## src/rtl/fifo_to_tx_if.sv

```systemverilog
// fifo_to_tx_if: CCI-P Tx types plus the FIFO-side / host-side bundle of the Tx drain stage
package ccip_pkg;
    typedef enum logic [1:0] {eCL_LEN_1 = 2'b00, eCL_LEN_2 = 2'b01, eCL_LEN_4 = 2'b11} t_ccip_clLen;
    typedef struct packed {
        t_ccip_clLen cl_len;
        logic [3:0] req_type;
        logic [41:0] address;
        logic [15:0] mdata;
    } t_ccip_c0_ReqMemHdr;
    typedef struct packed {
        logic sop;
        t_ccip_clLen cl_len;
        logic [3:0] req_type;
        logic [41:0] address;
        logic [15:0] mdata;
    } t_ccip_c1_ReqMemHdr;
    typedef struct packed {
        logic [8:0] tid;
    } t_ccip_c2_RspMmioHdr;
    typedef struct packed {
        t_ccip_c0_ReqMemHdr hdr;
        logic valid;
    } t_if_ccip_c0_Tx;
    typedef struct packed {
        t_ccip_c1_ReqMemHdr hdr;
        logic [511:0] data;
        logic valid;
    } t_if_ccip_c1_Tx;
    typedef struct packed {
        t_ccip_c2_RspMmioHdr hdr;
        logic [63:0] data;
        logic valid;
    } t_if_ccip_c2_Tx;
    typedef struct packed {
        t_if_ccip_c0_Tx c0;
        t_if_ccip_c1_Tx c1;
        t_if_ccip_c2_Tx c2;
    } t_if_ccip_Tx;
endpackage

interface fifo_to_tx_if #(parameter int CNT_WIDTH = 32);
    import ccip_pkg::*;
    t_if_ccip_c0_Tx in_fifo_c0_first;
    logic in_fifo_c0_notEmpty;
    logic out_fifo_c0_deq_en;
    t_if_ccip_c1_Tx in_fifo_c1_first;
    logic in_fifo_c1_notEmpty;
    logic out_fifo_c1_deq_en;
    t_if_ccip_c2_Tx in_fifo_c2_first;
    logic in_fifo_c2_notEmpty;
    logic out_fifo_c2_deq_en;
    logic c0TxAlmFull;
    logic c1TxAlmFull;
    t_if_ccip_Tx host_TxPort;
    logic [CNT_WIDTH-1:0] cnt_c0;
    logic [CNT_WIDTH-1:0] cnt_c1;
    logic [CNT_WIDTH-1:0] cnt_c2;
    modport master (
        input in_fifo_c0_first, in_fifo_c0_notEmpty, in_fifo_c1_first, in_fifo_c1_notEmpty,
        input in_fifo_c2_first, in_fifo_c2_notEmpty, c0TxAlmFull, c1TxAlmFull,
        output out_fifo_c0_deq_en, out_fifo_c1_deq_en, out_fifo_c2_deq_en,
        output host_TxPort, cnt_c0, cnt_c1, cnt_c2
    );
    modport slave (
        output in_fifo_c0_first, in_fifo_c0_notEmpty, in_fifo_c1_first, in_fifo_c1_notEmpty,
        output in_fifo_c2_first, in_fifo_c2_notEmpty, c0TxAlmFull, c1TxAlmFull,
        input out_fifo_c0_deq_en, out_fifo_c1_deq_en, out_fifo_c2_deq_en,
        input host_TxPort, cnt_c0, cnt_c1, cnt_c2
    );
endinterface

```

## src/rtl/fifo_to_tx.sv

```systemverilog
// fifo_to_tx: drains c0/c1/c2 Tx FIFOs onto a registered CCI-P Tx port, keeping c1 bursts contiguous
module fifo_to_tx
    import ccip_pkg::*;
#(
    parameter int CNT_WIDTH = 32
) (
    input logic clk,
    input logic reset,
    fifo_to_tx_if.master bus
);
    typedef enum logic {IDLE, BURST} state_t;
    state_t state;
    logic [1:0] remaining;
    logic [CNT_WIDTH-1:0] cnt0, cnt1, cnt2;
    t_if_ccip_Tx tx;
    t_if_ccip_c0_Tx c0_beat;
    t_if_ccip_c1_Tx c1_beat;
    t_if_ccip_c2_Tx c2_beat;
    logic deq0, deq1, deq2, starts_burst;
    // once a packet has started, its remaining beats ignore almost-full so it is never split
    assign deq0 = ~reset & bus.in_fifo_c0_notEmpty & ~bus.c0TxAlmFull;
    assign deq1 = ~reset & bus.in_fifo_c1_notEmpty & (state == BURST | ~bus.c1TxAlmFull);
    assign deq2 = ~reset & bus.in_fifo_c2_notEmpty;
    assign starts_burst = bus.in_fifo_c1_first.hdr.sop & (bus.in_fifo_c1_first.hdr.cl_len != eCL_LEN_1);
    always_comb begin
        c0_beat = bus.in_fifo_c0_first;
        c0_beat.valid = 1'b1;
        c1_beat = bus.in_fifo_c1_first;
        c1_beat.valid = 1'b1;
        c2_beat = bus.in_fifo_c2_first;
        c2_beat.valid = 1'b1;
    end
    always_ff @(posedge clk) begin
        if (reset) begin
            tx <= '0;
            state <= IDLE;
            remaining <= '0;
            cnt0 <= '0;
            cnt1 <= '0;
            cnt2 <= '0;
        end else begin
            tx.c0 <= deq0 ? c0_beat : '0;
            tx.c1 <= deq1 ? c1_beat : '0;
            tx.c2 <= deq2 ? c2_beat : '0;
            cnt0 <= cnt0 + CNT_WIDTH'(deq0);
            cnt1 <= cnt1 + CNT_WIDTH'(deq1);
            cnt2 <= cnt2 + CNT_WIDTH'(deq2);
            if (deq1 && state == IDLE && starts_burst) begin
                state <= BURST;
                remaining <= bus.in_fifo_c1_first.hdr.cl_len;
            end else if (deq1 && state == BURST) begin
                remaining <= remaining - 2'd1;
                if (remaining == 2'd1) state <= IDLE;
            end
        end
    end
    assign bus.out_fifo_c0_deq_en = deq0;
    assign bus.out_fifo_c1_deq_en = deq1;
    assign bus.out_fifo_c2_deq_en = deq2;
    assign bus.host_TxPort = tx;
    assign bus.cnt_c0 = cnt0;
    assign bus.cnt_c1 = cnt1;
    assign bus.cnt_c2 = cnt2;
endmodule

```

## src/flat_wrapper.sv

```systemverilog
// flat-port wrapper written by rule: the top's interface ports become plain ports
module fifo_to_tx_flat import ccip_pkg::*;
#(
    parameter int CNT_WIDTH = 32
)
  (clk, reset, bus_in_fifo_c0_first, bus_in_fifo_c0_notEmpty, bus_in_fifo_c1_first, bus_in_fifo_c1_notEmpty, bus_in_fifo_c2_first, bus_in_fifo_c2_notEmpty, bus_c0TxAlmFull, bus_c1TxAlmFull, bus_out_fifo_c0_deq_en, bus_out_fifo_c1_deq_en, bus_out_fifo_c2_deq_en, bus_host_TxPort, bus_cnt_c0, bus_cnt_c1, bus_cnt_c2);
  fifo_to_tx_if #(.CNT_WIDTH(CNT_WIDTH)) bus_i ();
  input logic clk;
  input logic reset;
  input wire logic [$bits(bus_i.in_fifo_c0_first)-1:0] bus_in_fifo_c0_first;
  input wire logic [$bits(bus_i.in_fifo_c0_notEmpty)-1:0] bus_in_fifo_c0_notEmpty;
  input wire logic [$bits(bus_i.in_fifo_c1_first)-1:0] bus_in_fifo_c1_first;
  input wire logic [$bits(bus_i.in_fifo_c1_notEmpty)-1:0] bus_in_fifo_c1_notEmpty;
  input wire logic [$bits(bus_i.in_fifo_c2_first)-1:0] bus_in_fifo_c2_first;
  input wire logic [$bits(bus_i.in_fifo_c2_notEmpty)-1:0] bus_in_fifo_c2_notEmpty;
  input wire logic [$bits(bus_i.c0TxAlmFull)-1:0] bus_c0TxAlmFull;
  input wire logic [$bits(bus_i.c1TxAlmFull)-1:0] bus_c1TxAlmFull;
  output wire logic [$bits(bus_i.out_fifo_c0_deq_en)-1:0] bus_out_fifo_c0_deq_en;
  output wire logic [$bits(bus_i.out_fifo_c1_deq_en)-1:0] bus_out_fifo_c1_deq_en;
  output wire logic [$bits(bus_i.out_fifo_c2_deq_en)-1:0] bus_out_fifo_c2_deq_en;
  output wire logic [$bits(bus_i.host_TxPort)-1:0] bus_host_TxPort;
  output wire logic [$bits(bus_i.cnt_c0)-1:0] bus_cnt_c0;
  output wire logic [$bits(bus_i.cnt_c1)-1:0] bus_cnt_c1;
  output wire logic [$bits(bus_i.cnt_c2)-1:0] bus_cnt_c2;
  assign bus_i.in_fifo_c0_first = bus_in_fifo_c0_first;
  assign bus_i.in_fifo_c0_notEmpty = bus_in_fifo_c0_notEmpty;
  assign bus_i.in_fifo_c1_first = bus_in_fifo_c1_first;
  assign bus_i.in_fifo_c1_notEmpty = bus_in_fifo_c1_notEmpty;
  assign bus_i.in_fifo_c2_first = bus_in_fifo_c2_first;
  assign bus_i.in_fifo_c2_notEmpty = bus_in_fifo_c2_notEmpty;
  assign bus_i.c0TxAlmFull = bus_c0TxAlmFull;
  assign bus_i.c1TxAlmFull = bus_c1TxAlmFull;
  assign bus_out_fifo_c0_deq_en = bus_i.out_fifo_c0_deq_en;
  assign bus_out_fifo_c1_deq_en = bus_i.out_fifo_c1_deq_en;
  assign bus_out_fifo_c2_deq_en = bus_i.out_fifo_c2_deq_en;
  assign bus_host_TxPort = bus_i.host_TxPort;
  assign bus_cnt_c0 = bus_i.cnt_c0;
  assign bus_cnt_c1 = bus_i.cnt_c1;
  assign bus_cnt_c2 = bus_i.cnt_c2;
  fifo_to_tx #(.CNT_WIDTH(CNT_WIDTH)) u_core (.clk(clk), .reset(reset), .bus(bus_i));
endmodule
```

## config.mk

```make
export PLATFORM = asap7
export DESIGN_NAME = fifo_to_tx_flat
export DESIGN_NICKNAME = d
export VERILOG_FILES = /design/src/rtl/fifo_to_tx_if.sv /design/src/rtl/fifo_to_tx.sv /design/src/flat_wrapper.sv
export SDC_FILE = /design/constraint.sdc
export NUM_CORES = 1
export LEC_CHECK = 0
export BUFFER_PORTS_ARGS = -buffer_cell BUFx2_ASAP7_75t_R
export CAP_MARGIN = 20
export CORE_AREA = 1.5 1.5 51.9 52.1
export CORNER = BC
export DETAILED_ROUTE_END_ITERATION = 12
export DIE_AREA = 0 0 53.4 53.6
export PLACE_DENSITY = 0.46
export SETUP_SLACK_MARGIN = 50.0
export SLEW_MARGIN = 25
export SYNTH_ARGS = -nofsm -noshare
export SYNTH_HDL_FRONTEND = slang
export SYNTH_SLANG_ARGS = --single-unit
```

## constraint.sdc

```tcl
# times in ps, capacitances in fF
create_clock -name clk -period 470 [get_ports clk]
set_input_delay 94 -clock clk [delete_from_list [all_inputs] [get_ports clk]]
set_output_delay 94 -clock clk [all_outputs]
set_load 3 [all_outputs]
```

# Word level (Yosys, flattened, before mapping)
# Index checks and enable logic that the tools add are counted.
[totals] ff_bits=816
[op_classes] eq_ne=1 n_addsub=4 n_mux=8 n_bitwise=14 n_reduce_logical=10
[ops] cell="$add A32 B1 Y32" count=3
[ops] cell="$not A1 Y1" count=7
[ops] cell="$and A1 B1 Y1" count=6
[ops] cell="$mux W1" count=6
[ops] cell="$reduce_bool A2 Y1" count=3
[ops] cell="$reduce_or A2 Y1" count=3
[ops] cell="$mux W2" count=2
[ops] cell="$logic_and A1 B1 Y1" count=3
[ops] cell="$eq A2 B1 Y1 const B" count=1
[ops] cell="$reduce_and A2 Y1" count=1
[ops] cell="$sub A2 B1 Y2 const B" count=1
[ops] cell="$or A1 B1 Y1" count=1

# Depth between registers and ports, before layout
# Gate-level depths: netlist (run 1).
[depth] ltp_word=7 depth_mapped=8 mapped_depth_nobuf=6

# Least setup slack after synthesis (run 1)
# No wires, ideal clock.
[synth_timing] path_type="input-to-output" from="input port reset" to="output port bus_out_fifo_c2_deq_en" required_ps=376.0 arrival_ps=197.5 slack_ps=178.5 cell_stages=5 cell_sequence="BUFx2 > INVx1 > BUFx2 > BUFx2 > AND2x2"
[synth_between] elab_chain_cells=2
[synth_lines] item="from (decl)" line_no="flat_wrapper.sv:9" rtl="input logic reset;"
[synth_lines] item="$not A1 Y1" line_no="fifo_to_tx.sv:23" rtl="assign deq2 = ~reset & bus.in_fifo_c2_notEmpty;"
[synth_lines] item="$and A1 B1 Y1" line_no="fifo_to_tx.sv:23"
[synth_lines] item="to (decl)" line_no="flat_wrapper.sv:20" rtl="output wire logic [$bits(bus_i.out_fifo_c2_deq_en)-1:0] bus_out_fifo_c2_deq_en;"
# Every way passes these cells.

# Worst setup path after layout (run 1)
[layout_timing] from="register u_core.state" to="output port bus_out_fifo_c1_deq_en"
[layout_between] elab_chain_cells=2
[layout_lines] item="from (decl)" line_no="fifo_to_tx.sv:12" rtl="state_t state;"
[layout_lines] item="from (signal assigned)" line_no="fifo_to_tx.sv:36" rtl="state <= IDLE;"
[layout_lines] item="from (signal assigned)" line_no="fifo_to_tx.sv:49" rtl="state <= BURST;"
[layout_lines] item="from (signal assigned)" line_no="fifo_to_tx.sv:53" rtl="if (remaining == 2'd1) state <= IDLE;"
[layout_lines] item="$or A1 B1 Y1" line_no="fifo_to_tx.sv:22" rtl="assign deq1 = ~reset & bus.in_fifo_c1_notEmpty & (state == BURST | ~bus.c1TxAlmFull);"
[layout_lines] item="$and A1 B1 Y1" line_no="fifo_to_tx.sv:22"
[layout_lines] item="to (decl)" line_no="flat_wrapper.sv:19" rtl="output wire logic [$bits(bus_i.out_fifo_c1_deq_en)-1:0] bus_out_fifo_c1_deq_en;"
# Every way passes these cells.

==> run metrics, run 1 <==
RSZ-0062 raised after global routing=false; Clock transition at path regs=15 ps; Clock Skew=8.341 ps; Sw Ratio=0.2227; via count=30340; hold slack final=21.17 ps; WL/cell=4.500 um; CP Max Fanout=19; share of layout cells above drive strength 1=0.5568; Die H=53.60 um; crit path launch type=flop; hold path cells=2; part of the power in registers=0.463; Routability Congestion=0.7776; IO Pins=1540; Clock Latency Late Sink=75 ps; outcome=completed; Max VDD drop=4.160 mV; CP Data Arrival Time=between 200 and 300 ps; vias in the first global route=28530; unique cell type count in the Yosys netlist=31; fin crit period=360.7 ps; most frequent cells in the layout=1603 x BUFx2, 822 x INVx1, 816 x DFFHQNx1; Hold Path Class=in2reg; Clock Sinks=816; DR pass1 iterations=4; grt total ovfl=0; syn_area_per_cell=approximately 0.14 sq um; Syn Nets=3582; Gate power share=0.084; clock power share=0.453; chip width=53.40 um; register area share after synthesis=0.6159; Post-CTS Setup Inserts=0; area of the core=approximately 0.0025 sq mm; drt drc=0; WL final=~23 mm; Worst slew margin=0.5342; Bufs on Longest Clock Path=3; Detail Placement HPWL=~20 mm; Post-Synthesis Cells=2858; R2R depth=5; Least-Margin Pin Slew=149.1 ps; antenna-violating nets left=0; first-pass GRT wire length=28.01 mm; GRT Total Usage=0.09039; ANT cells=0; Leakage=349.0 nW; setup TNS=0 ps; CTS Buf Count=47; Rows=186; CTS tree=built; PwrDens=between 10000 and 15000 mW/mm^2; Pins Over Slew Limit=0; critical path type=reg2out; Iteration-0 DRC Markers=475; #FFs+latches synth=816; die area=0.002862 sq mm; Hold Violations, Final=0; max-cap violation count=0; # H-tree levels=2; Net Switching=1.313 mW; most common cell after layout, fill and taps aside=BUFx2; largest net degree at the start of global routing=84; via-per-instance ratio=6.057; fillcell total=11020; Internal Dissipation=around 4.6 mW; CTS root buffer=BUFx16f; Ys Warns=1; Initial Util=0.1527; mapped cell area=386.3 sq um; Worst Path Required=376 ps; period utilisation layout=0.7674; Max Freq=2773 MHz; Final nets=5134; PortBufs=1536; CP Capture Type=output port; final setup fails=0; synthesis-to-layout area growth=39.94%
-- metrics by stage --
stage / cell area, sq um / utilization / setup slack [ps] / instances / total power [mW]
2_1_floorplan: 386.3 / - / 178.5 / 2858 / 3.024
6_report: 540.6 / 0.2137 / 109.3 / 5009 / 5.898
3_5_place_dp: 508.4 / 0.2009 / 129.1 / 4861 / 3.304
4_1_cts: 540.3 / 0.2135 / 86.75 / 5008 / 5.948
3_3_place_gp: 508.4 / 0.2009 / 128.8 / 4861 / 3.305
5_1_grt: 540.6 / 0.2137 / 91.33 / 5009 / 6.028
-- final timing paths --
check | startpoint | to | slack, ps
max | u_core.state | bus_out_fifo_c1_deq_en | 109
max reg2reg | u_core.state | u_core.bus.host_TxPort[220] | 180
min | bus_in_fifo_c0_first[3] | u_core.bus.host_TxPort[655] | 21
min reg2reg | u_core.bus.cnt_c1[7] | u_core.bus.cnt_c1[7] | 48
-- metal layers --
| layer | track usage | wire length, um | up-vias |
|---|---|---|---|
| M1 | - | - | 11210 |
| M7 | 0 | 0 | - |
| M3 | 0.1227 | 7161 | 2694 |
| M2 | 0.1741 | 7772 | 15380 |
| M6 | 0.002070 | 65 | 2 |
| M5 | 0.07450 | 3126 | 20 |
| M4 | 0.08959 | 4417 | 1036 |
-- kinds of logic (layout without fill, tap and decap cells) --
logic type | after synthesis | count (layout) | share of synthesized area
xor gates and xnor gates | 44 | 44 | 0.01845
buffers and inverters | 937 | 2528 | 0.1153
DFF | 816 | 816 | 0.6159
and+or+nand+nor | 1002 | 1002 | 0.2321
AOI/OAI and AO/OA | 59 | 59 | 0.01827
-- sequential cells by signal, summed over array words and instances (netlist names) --
| signal | cells |
|---|---|
| u_core.remaining | 2 |
| u_core.state | 1 |
| u_core.bus.cnt_c2 | 32 |
| u_core.bus.cnt_c1 | 32 |
| u_core.bus.cnt_c0 | 32 |
| u_core.bus.host_TxPort | 717 |
-- final cells by class --
type / instances / area, sq um / share of cell area
sequential: 816 / 237.9 / 0.4401
clock buffer: 77 / 25.57 / 0.04730
timing repair buffer: 1616 / 118.8 / 0.2197
inverter: 824 / 36.10 / 0.06678
clock inverter: 11 / 2.056 / 0.003803
tap: 560 / 16.33 / 0.03021
multi-input combinational: 1105 / 103.9 / 0.1921
-- worst max-delay path: stages (launching register included) --
cell and delay, ps:
DFFHQNx1 57, AND2x4 25, OR3x1 31, INVx3 37, BUFx2 29
-- power by group through the flow --
stage          sequential (mW)  combinational (mW)  clock (mW)
6_report                  2.73               0.494        2.67
4_1_cts                   2.73               0.498        2.72
2_1_floorplan             2.80               0.219           0
3_3_place_gp              2.82               0.485           0
5_1_grt                   2.73               0.517        2.78
3_5_place_dp              2.82               0.485           0
-- cells in the mapped netlist --
master / instances / area [sq um]
AND2x2: 687 / 60.10
AND2x4: 1 / 0.1458
AND3x1: 108 / 9.448
AND3x2: 9 / 0.9185
AND4x1: 3 / 0.3062
AND5x1: 3 / 0.3499
AO21x1: 10 / 0.8748
AO31x2: 4 / 0.9331
AOI211x1: 1 / 0.1750
AOI21x1: 8 / 0.9331
BUFx2: 105 / 7.655
BUFx3: 5 / 0.4374
BUFx4f: 1 / 0.1166
BUFx6f: 2 / 0.2916
DFFHQNx1: 816 / 237.9
INVx1: 824 / 36.04
NAND2x1: 14 / 1.225
NOR2x1: 12 / 1.050
NOR3x1: 3 / 0.4811
OA211x2: 3 / 0.3499
OA21x2: 4 / 0.4082
OAI21x1: 29 / 3.383
OR2x2: 20 / 1.750
OR3x1: 66 / 5.774
OR3x2: 1 / 0.1021
OR4x1: 51 / 5.205
OR4x2: 2 / 0.2333
OR5x1: 22 / 2.566
XNOR2x1: 5 / 0.8748
XNOR2x2: 38 / 6.094
XOR2x2: 1 / 0.1604
-- what timing repair did --
item / in CTS / in global routing
hold buffers: 59 / 0
gates resized for setup: 0 / 0
hold endpoints to repair: 59 / 0
Power figures use the tool's default switching activity.
==> run 2: changes to the inputs <==
--- a/config.mk
+++ b/config.mk
@@ -7,11 +7,11 @@
 export LEC_CHECK = 0
 export BUFFER_PORTS_ARGS = -buffer_cell BUFx2_ASAP7_75t_R
 export CAP_MARGIN = 20
-export CORE_AREA = 1.5 1.5 51.9 52.1
+export CORE_AREA = 1.5 1.5 50.5 50.7
 export CORNER = BC
 export DETAILED_ROUTE_END_ITERATION = 12
-export DIE_AREA = 0 0 53.4 53.6
-export PLACE_DENSITY = 0.46
+export DIE_AREA = 0 0 52 52.2
+export PLACE_DENSITY = 0.47
 export SETUP_SLACK_MARGIN = 50.0
 export SLEW_MARGIN = 25
 export SYNTH_ARGS = -nofsm -noshare
==> constraint.sdc (replaced) <==
# times in ps, capacitances in fF
create_clock -name clk -period 347 [get_ports clk]
set_input_delay 69.4 -clock clk [delete_from_list [all_inputs] [get_ports clk]]
set_output_delay 69.4 -clock clk [all_outputs]
set_load 3 [all_outputs]
==> run 2 against run 1 <==
Effect of this change:
- first-iteration DRC count rose by 6.3%
- clock skew increased by 3.3 ps
- die area decreased by 5.2%
- register-to-register slack got worse by 110 ps
- largest cell class unchanged
- largest power group is now the clock network
==> run metrics, run 2 (synthesized netlist as in run 1, its figures left out) <==
Hold Violations, Final=0 (unchanged); Worst Path Required=278 ps (-98 ps); fin util=0.2462 (+0.03250); Clock transition at path regs=17 ps (+2 ps); Hold Path Class=in2reg; Initial Util=0.1614 (+0.008716); via-per-instance ratio=6.032 (-0.41%); Rows=181 (-2.7%); Max VDD drop=11.81 mV (+180%); # H-tree levels=2 (unchanged); fin crit period=281.7 ps; grt total ovfl=0 (unchanged); Bufs on Longest Clock Path=3 (unchanged); ANT cells=0 (unchanged); final setup fails=0 (unchanged); first-pass GRT wire length=27.73 mm (-1.0%); CP Data Arrival Time=212 ps (-54 ps); fillcell total=10580 (-4.0%); die area=0.002714 sq mm (-5.2%); max-cap violation count=0 (unchanged); outcome=completed; drt drc=0 (unchanged); synthesis-to-layout area growth=52.52%; most frequent cells in the layout=2270 x BUFx2, 822 x INVx1, 815 x DFFHQNx1; Final nets=5825 (+13%); Clock Skew=11.67 ps (+3.331 ps); CTS root buffer=BUFx16f; max reg flops=717 (unchanged); most common cell after layout, fill and taps aside=BUFx2; largest net degree at the start of global routing=80 (-4.8%); Clock Sinks=816 (unchanged); CTS Buf Count=49 (+4.3%); GRT Total Usage=0.09224 (+0.001849); CP Max Fanout=17 (-2); total power=8.282 mW (+40%); DR pass1 iterations=4 (unchanged); Pins Over Slew Limit=0 (unchanged); WL/cell=3.906 um (-13%); Iteration-0 DRC Markers=505 (+6.3%); via count=33720 (+11%); critical path type=in2out; IO Pins=1540 (unchanged); Reg area=238.0 sq um (about the same); Worst slew margin=0.6833 (+0.1491); area of the core=0.002394 sq mm (-5.4%); antenna-violating nets left=0 (unchanged); Die H=52.20 um (-2.6%); Max Freq=3550 MHz; RSZ-0062 raised after global routing=false; PwrDens=14060 mW/mm^2 (+29%); chip width=52 um (-2.6%); Least-Margin Pin Slew=101.4 ps (-47.70 ps); PortBufs=1536 (unchanged); vias in the first global route=31670 (+11%); share of layout cells above drive strength 1=0.6163 (+0.05956); CP Capture Type=output port; Routability Congestion=0.6462 (-17%); crit path launch type=primary input; setup TNS=0 ps (unchanged); period utilisation layout=0.8118; Clock Latency Late Sink=80 ps (+5 ps); multi-input combinational cell area=104.0 sq um (about the same); CTS tree=built; Detail Placement HPWL=19.03 mm (-4.5%); WL final=21.84 mm (-3.1%); Leakage=381.4 nW (+9.3%)
run 2: cell types whose count changed in the layout (fill, tap and decap cells not counted), moves of 2 or more:
cell / delta
BUFx2: +667
BUFx6f: +10
BUFx3: +9
BUFx4f: -4
INVx5: +4
BUFx24: +3
CKINVDCx5p33: -2
run 2: worst max-delay path, stage by stage:
cell,delay [ps]
BUFx2,34
INVx3,29
AND3x4,37
BUFx2,24
run 2: what timing repair did:
| item | 4_1_cts | 5_1_grt |
|---|---|---|
| endpoints found under the hold margin | 606 | 0 |
| hold buffers | 730 | 0 |
| setup endpoints to repair | 2 | 0 |
| resized for setup | 3 | 0 |
| setup buffers | 3 | 0 |
run 2: area by class of cell:
class | count | share of cell area
multi-input cells | 1105 | 0.1764
clock inverters | 16 | 0.004207
inverters | 824 | 0.06129
flip-flops and latches | 816 | 0.4039
repair buffers | 2305 | 0.2878
well taps | 453 | 0.02242
clock buffers | 71 | 0.04395
run 2: path summary, 6_finish.rpt:
path / start / to / slack, ps / cells after the start
max: reset / bus_out_fifo_c0_deq_en / 65 / 4
min: bus_in_fifo_c1_first[241] / u_core.bus.host_TxPort[315] / 8 / 2
max reg2reg: u_core.state / u_core.remaining[1] / 69 / 9
min reg2reg: u_core.bus.cnt_c1[7] / u_core.bus.cnt_c1[7] / 47 / 1
run 2: power breakdown:
group	switching (mW)	internal (mW)
Sequential	0.0395	3.66
Clock	1.43	2.28
Combinational	0.406	0.470
run 2: per-layer routing:
metal  global-route usage  vias to the layer above  share of wire  wire [um]
M1                      -                    12590              -          -
M2                 0.1782                    17160           0.34       7508
M3                 0.1578                     2822           0.39       8561
M4                0.06951                     1091           0.15       3353
M5                0.05588                       34           0.11       2404
M6                      0                       26        0.00023          5
M7                      0                        -       0.000046          1
run 2: stage by stage:
stage | setup WS, ps | area, sq um | hold WS [ps] | std cells
after floorplan | 104.7 | 386.3 | 43.80 | 2858
after global placement | 37.72 | 507.2 | 45.80 | 4770
after detailed placement | 37.89 | 507.2 | 46.72 | 4770
after CTS | 56.21 | 589.2 | 0.02127 | 5590
after global routing | 57.84 | 589.2 | 0.6460 | 5590
final | 65.31 | 589.2 | 7.764 | 5590
==> run 3: changes to the inputs <==
==> constraint.sdc (replaced) <==
# times in ps, capacitances in fF
create_clock -name clk -period 260 [get_ports clk]
set_input_delay 52 -clock clk [delete_from_list [all_inputs] [get_ports clk]]
set_output_delay 52 -clock clk [all_outputs]
set_load 3 [all_outputs]
==> run 3 against run 2 <==
Effect of this change:
- via count up 15%
- global-route usage up 0.28 points
- worst hold slack got worse by 4.8 ps
- register-to-register slack lost 67 ps
- first-iteration DRC count decreased by 12%
- count of clock-buffer cells in the layout shrank 3
- combinational power grew 77%
- die area unchanged
- clock skew shrank 0.85 ps
- largest cell class is now buffers
- highest routed layer unchanged
==> run metrics, run 3 (synthesized netlist as in run 1, its figures left out) <==
crit path launch type=flop; Pins Over Slew Limit=0 (unchanged); drt drc=0 (unchanged); critical path type=reg2reg; Worst Path Required=324 ps (+47 ps); Clock transition at path regs=15 ps (-3 ps); synthesis-to-layout area growth=77.40%; R2R Setup Slk=2 ps (-67 ps); grt total ovfl=0 (unchanged); Sw Ratio=0.2365 (+0.009715); outcome=completed; Leakage=475.0 nW (+25%); RSZ-0062 raised after global routing=true; PortBufs=1536 (unchanged); CTS Buf Count=48 (-2.0%); max-cap violation count=0 (unchanged); cell repeated most along the worst path=BUFx12f; first-pass GRT wire length=28.69 mm (+3.5%); period utilisation layout=0.9928; antenna-violating nets left=0 (unchanged); CP Capture Type=flop; share of layout cells above drive strength 1=0.6888 (+0.07251); DR pass1 iterations=4 (unchanged); Iteration-0 DRC Markers=444 (-12%); most frequent cells in the layout=2914 x BUFx2, 795 x DFFHQNx1, 784 x INVx1; multi-input combinational cell area=110.1 sq um (+5.9%); Place WS=1.809 ps (-36.08 ps); post-route setup slack=1.870 ps (-63.44 ps); largest net degree at the start of global routing=88 (+10%); Levels on crit path=11 (+7); Net Switching=2.652 mW (+41%); CP max stage cell=DFFHQNx1; area of the core=0.002394 sq mm (unchanged); Least-Margin Pin Slew=161.8 ps (+60.43 ps); Clock Sinks=816 (unchanged); DP Cell Count=4785 (+0.31%); Gate power share=0.138 (+0.032); IO Pins=1540 (unchanged); ANT cells=0 (unchanged); Clock Latency Late Sink=78 ps (-2 ps); total power=11.21 mW (+35%); CP Max Fanout=27 (+10); vias in the first global route=34110 (+7.7%); Reg area=238.3 sq um (+0.12%); Max VDD drop=14.16 mV (+20%); # H-tree levels=2 (unchanged); via count=38670 (+15%); fillcell total=10810 (+2.1%); Detail Placement HPWL=18.93 mm (-0.53%); WL final=22.94 mm (+5.1%); Hold Violations, Final=0 (unchanged); WL/cell=3.489 um (-11%); crit-path max cell delay=40 ps (+4 ps); most common cell after layout, fill and taps aside=BUFx2; Hold Crit Start=bus_in_fifo_c0_first[30]; die area=0.002714 sq mm (unchanged); PwrDens=16360 mW/mm^2 (+16%); CTS tree=built; max reg flops=717 (unchanged); CP cell instances=AND2x4, OR3x2, INVx3, BUFx3, BUFx6f, BUFx6f, BUFx12f, BUFx12f, BUFx12f, BUFx12f, AND2x2; FF-to-FF End=u_core.bus.host_TxPort[312]; Hold Path Class=in2reg; chip width=52 um (unchanged); Crit path buffers/inverters=8 (+5); Die H=52.20 um (unchanged); clock power share=0.423 (-0.025); via-per-instance ratio=5.881 (-2.5%); Internal Dissipation=8.561 mW (+34%); Max Freq=around 3900 MHz; hold path cells=3 (+1); Clock Skew=10.83 ps (-0.8451 ps); Final Instance Count excl. Fillers=6575 (+18%); Routability Congestion=0.6430 (-0.50%); part of the power in registers=0.439 (-0.007); Worst slew margin=0.4944 (-0.1888); largest delay contributor family on the critical path=buffers and inverters; Rows=181 (unchanged); Bufs on Longest Clock Path=3 (unchanged); Initial Util=0.1614 (unchanged); Final nets=6806 (+17%); GRT Total Usage=0.09502 (+0.002779); R2R depth=11 (+2); hold endpoint=u_core.bus.host_TxPort[682]; CP Data Arrival Time=323 ps (+110 ps); FF-to-FF Start=u_core.state; fin crit period=258.1 ps; CTS root buffer=BUFx16f; final setup fails=0 (unchanged)
run 3: how the worst max path moves through the flow:
stage                                  startpoint                           to  slack [ps]
after floorplan           bus_in_fifo_c2_notEmpty        u_core.bus.cnt_c2[19]          48
after global placement                      reset  u_core.bus.host_TxPort[113]           2
after detailed placement                    reset  u_core.bus.host_TxPort[113]           2
after CTS                            u_core.state       bus_out_fifo_c1_deq_en         -17
after global routing                 u_core.state  u_core.bus.host_TxPort[197]          -9
final                                u_core.state  u_core.bus.host_TxPort[312]           2
run 3: what timing repair did:
action / CTS / global route
gates resized for setup: 391 / 107
setup endpoints to repair: 996 / 683
pin swaps: 109 / 5
hold buffers: 1012 / 462
gates cloned: 24 / 22
setup buffers: 157 / 23
hold endpoints to repair: 731 / 283
run 3: power groups by stage:
stage / Combinational (mW) / Clock [mW] / Sequential [mW]
after CTS: 1.33 / 4.80 / 4.93
after detailed placement: 0.912 / 0 / 5.08
after global placement: 0.912 / 0 / 5.08
after global routing: 1.61 / 4.94 / 4.92
final: 1.55 / 4.74 / 4.93
after floorplan: 0.397 / 0 / 5.07
run 3: worst reg2reg max path, stage delays in order, from the launching register on:
cell	delay, ps
DFFHQNx1	40
AND2x4	18
OR3x2	26
INVx3	10
BUFx3	14
BUFx6f	11
BUFx6f	11
BUFx12f	14
BUFx12f	18
BUFx12f	13
BUFx12f	44
AND2x2	26
run 3: through the flow:
step / hold slack, ps / instance area [sq um] / util / setup TNS, ps
floorplan: 43.70 / 386.6 / - / 0
global placement: 45.86 / 508.9 / 0.2126 / 0
detailed placement: 46.79 / 508.9 / 0.2126 / 0
CTS: -27.03 / 641.6 / 0.2681 / -16.52
global route: -1.251 / 685.3 / 0.2863 / -705.6
finish: 2.928 / 685.3 / 0.2863 / 0
run 3: final cells by class:
cell class	count	share of cell area
Multi-Input combinational cell	1108	0.1606
Tap cell	453	0.01927
Sequential cell	816	0.3476
Clock inverter	22	0.005382
Inverter	824	0.05361
Timing Repair Buffer	3284	0.3790
Clock buffer	68	0.03455
run 3: per-layer routing:
metal	up-vias	routed length, um	global-route usage
M1	14570	-	-
M2	20040	8101	0.1880
M3	2991	9744	0.1678
M4	1022	3167	0.06481
M5	30	1900	0.05214
M6	18	23	0.0008046
M7	-	4	0
